===== config.mk =====
export PLATFORM = asap7
export DESIGN_NAME = pwm_multi_flat
export DESIGN_NICKNAME = d
export VERILOG_FILES = /design/src/rtl/pwm_multi_if.sv /design/src/rtl/pwm_multi.sv /design/src/flat_wrapper.sv
export SDC_FILE = /design/constraint.sdc
export NUM_CORES = 1
export LEC_CHECK = 0
export ABC_AREA = 1
export ABC_CLOCK_PERIOD_IN_PS = 345
export CORE_MARGIN = 1.2
export CORE_UTILIZATION = 45
export CORNER = BC
export CTS_BUF_LIST = BUFx4_ASAP7_75t_R
export CTS_CLUSTER_SIZE = 14
export DETAILED_ROUTE_END_ITERATION = 8
export DONT_BUFFER_PORTS = 1
export SLEW_MARGIN = 20
export SYNTH_ARGS = -nofsm -noshare
export SYNTH_HDL_FRONTEND = slang
export SYNTH_SLANG_ARGS = --single-unit

===== constraint.sdc =====
# times in ps, capacitances in fF
create_clock -name clk -period 345 [get_ports clk]
set_input_delay 34.5 -clock clk [delete_from_list [all_inputs] [get_ports clk]]
set_output_delay 34.5 -clock clk [all_outputs]
set_load 5 [all_outputs]

===== src/rtl/pwm_multi_if.sv =====
// Bus bundle for pwm_multi: configuration/strobe inputs and registered PWM outputs.
// dir_state exposes the counter direction (0 = up, 1 = down) for observation.
interface pwm_multi_if #(
    parameter int N  = 8,
    parameter int CH = 4
);
    logic            en;
    logic            mode;
    logic [N-1:0]    period;
    logic [CH*N-1:0] duty;
    logic            load;
    logic [CH-1:0]   pwm_out;
    logic            period_end;
    logic            pending;
    logic            dir_state;

    // load is a plain one-cycle strobe with no back-pressure: a value is taken
    // on every rising edge where load=1, and pending reports an unapplied shadow.
    modport master (
        output en, mode, period, duty, load,
        input  pwm_out, period_end, pending, dir_state
    );

    modport slave (
        input  en, mode, period, duty, load,
        output pwm_out, period_end, pending, dir_state
    );
endinterface


===== src/rtl/pwm_multi.sv =====
// Multi-channel PWM generator with edge/center-aligned counting and
// double-buffered (shadow/active) mode, period and duty registers.
module pwm_multi #(
    parameter int N  = 8,
    parameter int CH = 4
) (
    input  logic      clk,
    input  logic      rst,
    pwm_multi_if.slave bus
);
    typedef enum logic {UP = 1'b0, DOWN = 1'b1} dir_t;

    localparam logic [N-1:0] ONE = 1;

    dir_t            dir_q, dir_d;
    logic [N-1:0]    cnt_q, cnt_d;
    logic            boundary;
    logic            apply;

    logic            mode_a, mode_s;
    logic [N-1:0]    p_a, p_s;
    logic [CH*N-1:0] d_a, d_s;
    logic            pending_q;
    logic [CH-1:0]   pwm_q;
    logic            period_end_q;

    // Boundary is the enabled cycle whose next count is 0.
    always_comb begin
        dir_d    = dir_q;
        cnt_d    = cnt_q;
        boundary = 1'b0;
        if (!bus.en) begin
            dir_d = UP;
            cnt_d = '0;
        end else if (p_a == '0) begin
            boundary = 1'b1;
            dir_d    = UP;
            cnt_d    = '0;
        end else if (!mode_a) begin
            if (cnt_q == p_a) begin
                boundary = 1'b1;
                cnt_d    = '0;
            end else begin
                cnt_d = cnt_q + ONE;
            end
        end else begin
            case (dir_q)
                UP: begin
                    if (cnt_q == p_a) begin
                        cnt_d = cnt_q - ONE;
                        dir_d = DOWN;
                    end else begin
                        cnt_d = cnt_q + ONE;
                    end
                end
                DOWN:    cnt_d = cnt_q - ONE;
                default: cnt_d = '0;
            endcase
            if (cnt_d == '0) begin
                boundary = 1'b1;
                dir_d    = UP;
            end
        end
    end

    assign apply = pending_q && (boundary || !bus.en);

    always_ff @(posedge clk) begin
        if (rst) begin
            dir_q <= UP;
            cnt_q <= '0;
        end else begin
            dir_q <= dir_d;
            cnt_q <= cnt_d;
        end
    end

    always_ff @(posedge clk) begin
        if (rst) begin
            mode_a       <= 1'b0;
            p_a          <= '0;
            d_a          <= '0;
            mode_s       <= 1'b0;
            p_s          <= '0;
            d_s          <= '0;
            pending_q    <= 1'b0;
            pwm_q        <= '0;
            period_end_q <= 1'b0;
        end else begin
            period_end_q <= boundary;
            for (int i = 0; i < CH; i++) begin
                pwm_q[i] <= bus.en && (cnt_q < d_a[i*N +: N]);
            end
            // The old shadow is applied even when a new load lands in the same cycle.
            if (apply) begin
                mode_a <= mode_s;
                p_a    <= p_s;
                d_a    <= d_s;
            end
            if (bus.load) begin
                mode_s <= bus.mode;
                p_s    <= bus.period;
                d_s    <= bus.duty;
            end
            pending_q <= bus.load || (pending_q && !apply);
        end
    end

    assign bus.pwm_out    = pwm_q;
    assign bus.period_end = period_end_q;
    assign bus.pending    = pending_q;
    assign bus.dir_state  = dir_q;
endmodule


===== src/flat_wrapper.sv =====
// flat-port wrapper written by rule: the top's interface ports become plain ports
module pwm_multi_flat 
#(
    parameter int N  = 8,
    parameter int CH = 4
)
  (clk, rst, bus_en, bus_mode, bus_period, bus_duty, bus_load, bus_pwm_out, bus_period_end, bus_pending, bus_dir_state);
  pwm_multi_if #(.N(N), .CH(CH)) bus_i ();
  input  logic clk;
  input  logic rst;
  input wire logic [$bits(bus_i.en)-1:0] bus_en;
  input wire logic [$bits(bus_i.mode)-1:0] bus_mode;
  input wire logic [$bits(bus_i.period)-1:0] bus_period;
  input wire logic [$bits(bus_i.duty)-1:0] bus_duty;
  input wire logic [$bits(bus_i.load)-1:0] bus_load;
  output wire logic [$bits(bus_i.pwm_out)-1:0] bus_pwm_out;
  output wire logic [$bits(bus_i.period_end)-1:0] bus_period_end;
  output wire logic [$bits(bus_i.pending)-1:0] bus_pending;
  output wire logic [$bits(bus_i.dir_state)-1:0] bus_dir_state;
  assign bus_i.en = bus_en;
  assign bus_i.mode = bus_mode;
  assign bus_i.period = bus_period;
  assign bus_i.duty = bus_duty;
  assign bus_i.load = bus_load;
  assign bus_pwm_out = bus_i.pwm_out;
  assign bus_period_end = bus_i.period_end;
  assign bus_pending = bus_i.pending;
  assign bus_dir_state = bus_i.dir_state;
  pwm_multi #(.N(N), .CH(CH)) u_core (.clk(clk), .rst(rst), .bus(bus_i));
endmodule

==> results by group, run 1 <==
Outcome
  • Outcome: finished clean

Global route
  • GRT overflow: 0
  • First-pass GRT wire length: 2.17 mm
  • Pin count of the biggest net entering global routing: 43
  • GRT Resource Usage Total: 0.0692
  • Vias in the first global route: 4,720

Flow run
  • Max-Cap Viols: 0

Setup path
  • Critical Path AT: 367 ps
  • Most used cell, CP: NAND2x1
  • Worst Setup Start Kind: register
  • Worst EP required: 385 ps
  • Crit. End Element: register
  • Critical-path top delay cell: DFFHQNx1
  • Critical Path Max Stage Delay: 67 ps
  • Crit-path max FO: 42
  • Worst path cell trace: XOR2x2 > NOR2x1 > NAND2x1 > OAI21x1 > NAND2x1 > NAND2x1 > NOR2x1 > NAND2x1 > OAI21x1 > OAI21x1 > BUFx6f > AND2x2 > NOR2x2
  • Crit Path Class: register to register

Layout
  • Most common cell after layout, fill and taps aside: DFFHQNx1
  • # diodes: 0
  • Leading cell types in the layout, fill and taps excluded: 97 x DFFHQNx1, 86 x OA21x2, 84 x BUFx2
  • Final cell count without fillers: 745
  • Final Util: 0.514
  • Nets: 693
  • Share of cells above drive strength 1: 0.508
  • Area grow syn2layout: 10.2%
  • Number of fill cells in the layout: 876

Detailed routing
  • # DRC: 0
  • Vias/cell: 6.43
  • Routed len/inst: 1.75 µm
  • DRT iter0 DRCs: 105
  • Post-route ant nets: 0
  • DRT Pass-1 Iters: 4
  • Final wirelength: 1.31 mm
  • Via count: 4,792

Synth
  • Leading area contributor after synthesis: DFFHQNx1
  • Synth Register Bits: 97
  • Synth unique cells: 34
  • Synth Instances: 574
  • Mapped Area: 76.7 µm²
  • Synth Flop Type: DFFHQNx1
  • Top-area cell type share of the netlist area: 0.369
  • Synthesized area per cell: 0.134 µm²
  • Synth Net Count: 619
  • Async SR Flop Fraction: 0
  • Synth area leaders: DFFHQNx1 37%, OA21x2 11%, NOR2x2 7.6%, OAI21x1 7.5%, AND2x2 6.2%
  • YS warnings: 1
  • Sequential element share of the synthesized area: 0.369

Clock tree
  • Worst-Skew Late Latency: 49 ps
  • Htree depth: 3
  • CTS tree: built
  • Setup bufs post-CTS: 0
  • PostCTS Resize Cnt: 0
  • CTS Root Buffer Type: BUFx4
  • CTS Buf Count: 9
  • CTS clk-pin slew, worst paths: 21 ps
  • Clock sink total: 97
  • Hold Buf Count CTS: 84
  • Clock Path Buffers: 2

Die
  • Die Area: 239 µm²
  • Core area: 164 µm²
  • Starting Density: 0.466
  • Die H: 15.5 µm
  • I/O pin count: 52
  • Row count: 47
  • Width of the die: 15.5 µm

Timing
  • Relative slew slack: 0.666
  • Worst Tran Pin Value: 107 ps
  • Final Hold Viols: 0
  • Share of the clock period used by the worst path: 0.949
  • Sum of negative setup slack: 0 ps
  • Final setup violation count: 0
  • Min Clock Period, post-route: 327 ps
  • Fin worst setup slack: 17.7 ps
  • Hold slack: 3.60 ps
  • Fin. max-slew vios: 0
  • Unrepaired setup endpoints after global routing: no
  • Clock skew: 2.93 ps
  • Fmax: 3060 MHz

Power
  • P per Cell Area: 14,100 nW/µm²
  • Peak supply drop: 3.19 mV
  • Lkg Pwr: 51.3 nW

Place
  • Post-DP HPWL: 926 µm
  • Dpl ws: 33.7 ps
  • Placer Congestion: 0.552
  • IO Port Bufs: 0
  • Placed Instances: 647

Worst hold path
  • Path category of the worst min-delay check: primary input to register
[critical path: cells and delay by family (launching register included)]
family	cells	cell delay [ps]
simple gates	8	114
flops	1	67
compound gates	3	53
xor+xnor	1	35
buf+inv	1	24
[report_power, final]
part           total, mW  switching (mW)  internal [mW]
sequential         0.519          0.0345          0.484
combinational      0.462           0.240          0.222
clock              0.212           0.137         0.0741
total               1.19           0.412          0.780
[stage by stage]
stage	power, mW	area, µm²
after floorplan	0.955	76.7
after global placement	0.970	77.1
after detailed placement	0.971	77.1
after CTS	1.20	84.5
after global routing	1.23	84.5
final	1.19	84.5
[cell families after synthesis]
logic type               share of synthesized area
XOR/XNOR                                    0.0502
adder cells (fa/ha/maj)                    0.00171
AO/OA/AOI/OAI                                0.271
AND/OR/NAND/NOR                              0.220
flip-flops                                   0.369
buffers and inverters                       0.0882
[routing by layer]
| metal | routed length (µm) | share of wire | vias to the layer above | global-route usage |
|---|---|---|---|---|
| M3 | 646 | 0.49 | 143 | 0.138 |
| M4 | 62 | 0.047 | 49 | 0.0185 |
| M2 | 539 | 0.41 | 2604 | 0.151 |
| M7 | 0 | 0 | - | 0 |
| M5 | 58 | 0.044 | 0 | 0.0291 |
| M6 | 0 | 0 | 0 | 0 |
| M1 | - | - | 1996 | - |
[worst paths after layout]
kind	start	endpoint	slack, ps	cells past startpoint
setup / recovery	u_core.cnt_q[4]	u_core.d_a[24]	18	13
hold / removal	rst	u_core.bus.pending	4	3
setup reg to reg	u_core.cnt_q[4]	u_core.d_a[24]	18	13
hold reg to reg	u_core.d_s[11]	u_core.d_a[11]	46	3
[cell type report]
| class | instances | area, µm² | share of cell area |
|---|---|---|---|
| clock buffers | 10 | 1.02 | 0.0121 |
| clock inverters | 4 | 0.262 | 0.00311 |
| well taps | 94 | 2.74 | 0.0325 |
| flip-flops and latches | 97 | 28.3 | 0.335 |
| inverters | 74 | 3.28 | 0.0388 |
| repair buffers | 95 | 7.26 | 0.0860 |
| multi-input cells | 371 | 41.6 | 0.493 |
[cell usage after synthesis (all sizes together) (5+ instances only)]
cell type / number
DFFHQN: 97
OA21: 86
NOR2: 78
INV: 74
AND2: 54
OAI21: 49
BUF: 32
NAND2: 18
XOR2: 15
AO21: 14
XNOR2: 9
AOI21: 7
OA22: 7
AO22: 5
AOI22: 5
[registers in the layout (all words and copies together), names as in the netlist]
name	count
u_core.bus.dir_state	1
u_core.mode_s	1
u_core.p_a	8
u_core.cnt_q	8
u_core.d_a	32
u_core.bus.pwm_out	4
u_core.mode_a	1
u_core.bus.pending	1
u_core.d_s	32
u_core.p_s	8
u_core.bus.period_end	1
(Power assumes the default switching activity.)
==> inputs of run 2 (changes only) <==
--- a/config.mk
+++ b/config.mk
@@ -5,7 +5,7 @@
 export SDC_FILE = /design/constraint.sdc
 export NUM_CORES = 1
 export LEC_CHECK = 0
-export ABC_AREA = 1
+export ABC_AREA = 0
 export ABC_CLOCK_PERIOD_IN_PS = 345
 export CORE_MARGIN = 1.2
 export CORE_UTILIZATION = 45
@@ -14,6 +14,8 @@
 export CTS_CLUSTER_SIZE = 14
 export DETAILED_ROUTE_END_ITERATION = 8
 export DONT_BUFFER_PORTS = 1
+export GPL_TIMING_DRIVEN = 0
+export SKIP_LAST_GASP = 1
 export SLEW_MARGIN = 20
 export SYNTH_ARGS = -nofsm -noshare
 export SYNTH_HDL_FRONTEND = slang
==> run 2 against run 1 <==
Effect of this change:
- routed wire length increased by 7.4%
- clock skew increased by 0.14 ps
- worst setup slack improved by 16 ps
- synthesized cell count decreased by 17%
==> results by group, run 2 <==
Die
  • Die Area: 223 µm²
  • I/O pin count: 52
  • Row count: 45
  • Starting Density: 0.467
  • Width of the die: 14.9 µm
  • Core area: 152 µm²
  • Die H: 14.9 µm

Synth
  • Synth unique cells: 45
  • Largest family of logic cells by synthesized area: compound AO/OA/AOI/OAI gates
  • Synth Instances: 475
  • Async SR Flop Fraction: 0
  • Post-synthesis adder-cell area fraction: 0.0222
  • Commonest cells post-synth: 97 x DFFHQNx1, 53 x NAND2x1, 51 x AND2x2
  • Leading area contributor after synthesis: DFFHQNx1
  • Post-synthesis compound-gate area fraction: 0.264
  • Simple-gate share of the synthesized area: 0.202
  • Synth Register Bits: 97
  • YS warnings: 1
  • Synth Flop Type: DFFHQNx1
  • Sequential element share of the synthesized area: 0.399
  • XOR/XNOR Fraction of Synth Area: 0.0393
  • Most common cell in the synthesized netlist: DFFHQNx1
  • Top-area cell type share of the netlist area: 0.399
  • Synthesized area per cell: 0.149 µm²
  • Mapped Area: 70.8 µm²
  • Synth area leaders: DFFHQNx1 40%, AOI221x1 12%, OA211x2 7.6%, NAND2x1 6.5%, AND2x2 6.3%
  • Synth Net Count: 520

Timing
  • Fin worst setup slack: 33.7 ps
  • Share of the clock period used by the worst path: 0.902
  • Min Clock Period, post-route: 311 ps
  • Final Hold Viols: 0
  • Hold slack: 2.75 ps
  • Sum of negative setup slack: 0 ps
  • Clock skew: 3.08 ps
  • Unrepaired setup endpoints after global routing: no
  • Worst Tran Pin Value: 74.9 ps
  • Fmax: 3210 MHz
  • Final setup violation count: 0
  • Relative slew slack: 0.766
  • Fin. max-slew vios: 0

Clock tree
  • Htree depth: 3
  • CTS clk-pin slew, worst paths: 21 ps
  • Setup bufs post-CTS: 0
  • Worst-Skew Late Latency: 49 ps
  • CTS tree: built
  • Hold Buf Count CTS: 46
  • CTS Root Buffer Type: BUFx4
  • PostCTS Resize Cnt: 0
  • Clock sink total: 97
  • CTS Buf Count: 9
  • Clock Path Buffers: 2

Global route
  • Pin count of the biggest net entering global routing: 15
  • GRT Resource Usage Total: 0.0768
  • GRT overflow: 0
  • Vias in the first global route: 4,291
  • First-pass GRT wire length: 2.21 mm

Setup path
  • Worst Setup Start Kind: register
  • Buf/Inv on CP: 2
  • Flop2flop setup slack: 34 ps
  • Worst EP required: 381 ps
  • Crit-path max FO: 10
  • Critical Path AT: 348 ps
  • CP delay by family, top: simple AND/OR/NAND/NOR gates
  • Critical Path Max Stage Delay: 59 ps
  • Crit. End Element: register
  • Critical-path top delay cell: DFFHQNx1
  • R2r endpoint: u_core.d_a[5]
  • Critical R2R Launch: u_core.cnt_q[7]
  • Crit Path Class: register to register
  • Cells on worst reg2reg path: 10
  • Worst path cell trace: XNOR2x2 > AND4x1 > AO21x2 > BUFx4f > OR4x1 > AND3x1 > OR4x2 > AO31x2 > BUFx6f > AOI221x1

Layout
  • Finished Cell Area: 79.6 µm²
  • Number of fill cells in the layout: 784
  • # diodes: 0
  • Regs by FF count: u_core.d_a (32), u_core.d_s (32)
  • Share of cells above drive strength 1: 0.474
  • Nets: 596
  • Area grow syn2layout: 12.4%
  • Most common cell after layout, fill and taps aside: DFFHQNx1
  • Leading cell types in the layout, fill and taps excluded: 97 x DFFHQNx1, 85 x BUFx2, 53 x NAND2x1
  • Final Util: 0.525

Detailed routing
  • WL M4: 83 µm
  • Final wirelength: 1.40 mm
  • DRT iter0 DRCs: 129
  • M3 wire length: 655 µm
  • Vias/cell: 7.10
  • # DRC: 0
  • Via count: 4,580
  • Routed len/inst: 2.18 µm
  • DRT Pass-1 Iters: 6
  • Post-route ant nets: 0
  • M2 WL: 614 µm

Power
  • Peak supply drop: 3.00 mV
  • Lkg Pwr: 47.9 nW
  • Reg power frac: 0.461
  • Sw frac: 0.327
  • P per Cell Area: 14,200 nW/µm²
  • Clk pwr share: 0.199
  • Cell-internal power: 759 µW
  • Switching pwr: 368 µW
  • Gate power share: 0.339

Outcome
  • Outcome: finished clean

Place
  • IO Port Bufs: 0
  • Post-DP HPWL: 1.00 mm
  • Placer Congestion: 0.547
  • Dpl ws: 43.5 ps
  • Post-DP Area: 73.5 µm²

Worst hold path
  • Worst Min Path Start: bus_period[4]
  • Path category of the worst min-delay check: primary input to register
  • Hold EP: u_core.p_s[4]
  • Hold Crit Depth: 2

Flow run
  • Max-Cap Viols: 0
==> run 2: cell count changes in the layout (fill, tap and decap cells not counted), moves of 11 or more <==
cell,previous run,this run
OA211x2,3,46
INVx1,71,33
NOR2x2,40,1
MAJx2,1,12
XOR2x2,15,1
NOR2x1,38,8
OAI21x1,49,2
OA21x2,86,3
AOI221x1,1,41
NAND2x1,18,53
==> run 2: cell type report <==
cell class,instances,area (µm²),share of cell area
flip-flops and latches,97,28.3,0.355
plain buffers,37,3.65,0.0458
clock inverters,4,0.292,0.00366
inverters,34,1.50,0.0189
well taps,90,2.62,0.0330
repair buffers,65,4.74,0.0595
multi-input cells,307,37.4,0.470
clock buffers,11,1.12,0.0141
==> run 2: cell families after synthesis <==
family	count (synthesis)
AO/OA/AOI/OAI	125
XOR/XNOR	17
adder cells (fa/ha/maj)	12
buffers and inverters	71
flip-flops	97
AND/OR/NAND/NOR	153
==> run 2: worst max-delay path by stage <==
stage	depth (start not counted)	startpoint	end	slack, ps
6_report	10	u_core.cnt_q[7]	u_core.d_a[5]	34
3_5_place_dp	10	u_core.cnt_q[7]	u_core.d_a[5]	44
3_3_place_gp	10	u_core.cnt_q[7]	u_core.d_a[3]	41
5_1_grt	10	u_core.cnt_q[7]	u_core.d_a[4]	28
4_1_cts	10	u_core.cnt_q[7]	u_core.d_a[3]	37
2_1_floorplan	10	u_core.cnt_q[3]	u_core.d_a[10]	67
==> run 2: through the flow <==
step	total power [mW]	cells
floorplan	0.867	475
global placement	0.901	565
detailed placement	0.903	565
CTS	1.13	626
global route	1.16	645
finish	1.13	645
==> run 2: worst reg2reg max path, stage delays in order (launching register included) <==
cell and delay [ps]:
DFFHQNx1 59, XNOR2x2 34, AND4x1 16, AO21x2 19, BUFx4f 19, OR4x1 29, AND3x1 16, OR4x2 41
AO31x2 30, BUFx6f 22, AOI221x1 16
==> run 2: power groups by stage <==
stage / combinational (mW) / clock, mW / sequential [mW]
3_3_place_gp: 0.364 / 0 / 0.537
4_1_cts: 0.379 / 0.226 / 0.521
6_report: 0.383 / 0.224 / 0.520
5_1_grt: 0.398 / 0.239 / 0.523
2_1_floorplan: 0.336 / 0 / 0.532
3_5_place_dp: 0.366 / 0 / 0.537
==> run 2: layer usage <==
layer / vias to the layer above / part of all wire / track usage
M1: 1839 / - / -
M2: 2506 / 0.44 / 0.183
M3: 187 / 0.47 / 0.144
M4: 48 / 0.059 / 0.0218
M5: 0 / 0.035 / 0.0255
M6: 0 / 0 / 0
M7: - / 0 / 0
==> inputs of run 3 (changes only) <==
--- a/config.mk
+++ b/config.mk
@@ -8,7 +8,7 @@
 export ABC_AREA = 0
 export ABC_CLOCK_PERIOD_IN_PS = 345
 export CORE_MARGIN = 1.2
-export CORE_UTILIZATION = 45
+export CORE_UTILIZATION = 35
 export CORNER = BC
 export CTS_BUF_LIST = BUFx4_ASAP7_75t_R
 export CTS_CLUSTER_SIZE = 14
==> run 3 against run 2 <==
Effect of this change:
- global-route usage down 1.5 points
- clock skew up 0.72 ps
- first-iteration DRC count down 33%
- die area up 24%
- register-to-register slack about the same
- critical endpoint is now u_core.d_a[26]
==> results by group, run 3 (synthesis results as in run 2) <==
Place
  • Post-DP Area: 73.9 µm²
  • Placer Congestion: 0.549
  • Dpl ws: 40.6 ps
  • Post-DP HPWL: 1.04 mm
  • IO Port Bufs: 0

Detailed routing
  • DRT iter0 DRCs: 86
  • M2 WL: 601 µm
  • Post-route ant nets: 0
  • Final wirelength: 1.41 mm
  • Vias/cell: 6.86
  • Routed len/inst: 2.07 µm
  • Via count: 4,664
  • M3 wire length: 679 µm
  • WL M4: 64 µm
  • DRT Pass-1 Iters: 3
  • # DRC: 0

Layout
  • FF+latch area: 28.3 µm²
  • Most common cell after layout, fill and taps aside: BUFx2
  • Multi-input logic area: 37.4 µm²
  • Area grow syn2layout: 15.6%
  • Share of cells above drive strength 1: 0.493
  • Regs by FF count: u_core.d_a (32), u_core.d_s (32)
  • Number of fill cells in the layout: 928
  • # diodes: 0
  • Leading cell types in the layout, fill and taps excluded: 105 x BUFx2, 97 x DFFHQNx1, 53 x NAND2x1
  • Finished Cell Area: 81.9 µm²
  • Nets: 616

Timing
  • Worst Tran Pin Value: 74.9 ps
  • Fin. max-slew vios: 0
  • Fmax: 3220 MHz
  • Final setup violation count: 0
  • Relative slew slack: 0.766
  • Unrepaired setup endpoints after global routing: no
  • Final Hold Viols: 0
  • Fin worst setup slack: 34.7 ps
  • Sum of negative setup slack: 0 ps
  • Min Clock Period, post-route: 310 ps
  • Clock skew: 3.80 ps
  • Share of the clock period used by the worst path: 0.899

Die
  • Width of the die: 16.6 µm
  • Die Area: 276 µm²
  • Starting Density: 0.357
  • Row count: 52
  • I/O pin count: 52
  • Core area: 199 µm²
  • Die H: 16.6 µm

Worst hold path
  • Path category of the worst min-delay check: primary input to register

Setup path
  • Crit-path max FO: 10
  • Crit. End Element: register
  • Critical Path AT: 347 ps
  • Worst EP required: 382 ps
  • Worst Setup Start Kind: register
  • Crit Path Class: register to register

Power
  • P per Cell Area: 14,100 nW/µm²
  • Peak supply drop: 2.99 mV
  • Lkg Pwr: 49.0 nW

Flow run
  • Max-Cap Viols: 0

Clock tree
  • PostCTS Resize Cnt: 0
  • Clock Path Buffers: 2
  • Clock sink total: 97
  • CTS clk-pin slew, worst paths: 22 ps
  • CTS tree: built
  • CTS Buf Count: 9
  • Setup bufs post-CTS: 0
  • Htree depth: 3
  • Worst-Skew Late Latency: 51 ps
  • CTS Root Buffer Type: BUFx4

Global route
  • Pin count of the biggest net entering global routing: 17
  • GRT Resource Usage Total: 0.0620
  • Vias in the first global route: 4,461
  • First-pass GRT wire length: 2.22 mm
  • GRT overflow: 0

Outcome
  • Outcome: finished clean
run 3: path summary, 6_finish.rpt:
check        slack, ps  depth (start not counted)              to             from
max                 35                         10  u_core.d_a[26]  u_core.cnt_q[7]
min                  3                          2  u_core.d_s[12]     bus_duty[12]
max reg2reg         35                         10  u_core.d_a[26]  u_core.cnt_q[7]
min reg2reg         43                          1  u_core.d_a[26]   u_core.d_a[26]
run 3: per-stage QoR:
step                      hold WS (ps)  instances  power, mW  utilization
after global routing            0.0117        680       1.19        0.412
after detailed placement          40.6        579      0.903        0.372
after floorplan                   39.9        475      0.867            -
after global placement            40.5        579      0.900        0.372
final                             3.04        680       1.15        0.412
after CTS                       0.0748        659       1.15        0.404
run 3: per-layer routing:
layer | vias to the layer above | GRT usage
M4 | 53 | 0.0133
M7 | - | 0
M2 | 2572 | 0.140
M1 | 1882 | -
M5 | 2 | 0.0259
M3 | 155 | 0.123
M6 | 0 | 0
run 3: repair_timing:
item,CTS,global route
hold buffers,64,21
setup endpoints to repair,0,0
hold endpoints to repair,44,21
run 3: power breakdown:
part	switching, mW	total (mW)	leakage [nW]	internal (mW)
Sequential	0.0370	0.521	15.7	0.484
Clock	0.155	0.243	1.21	0.0874
Combinational	0.190	0.388	32.1	0.198
run 3: worst max-delay path, stage by stage (launching register included):
cell and delay, ps:
DFFHQNx1 57, XNOR2x2 32, AND4x1 16, AO21x2 19, BUFx4f 18, OR4x1 27, AND3x1 16, OR4x2 42
AO31x2 28, BUFx6f 21, AOI221x1 13
run 3: cell type report:
cell class                      count  share of cell area
Buffer                             37              0.0445
Clock buffer                       11              0.0137
Tap cell                          104              0.0370
Multi-Input combinational cell    307               0.457
Timing Repair Buffer               85              0.0757
Sequential cell                    97               0.346
Inverter                           34              0.0183
Clock inverter                      5             0.00837
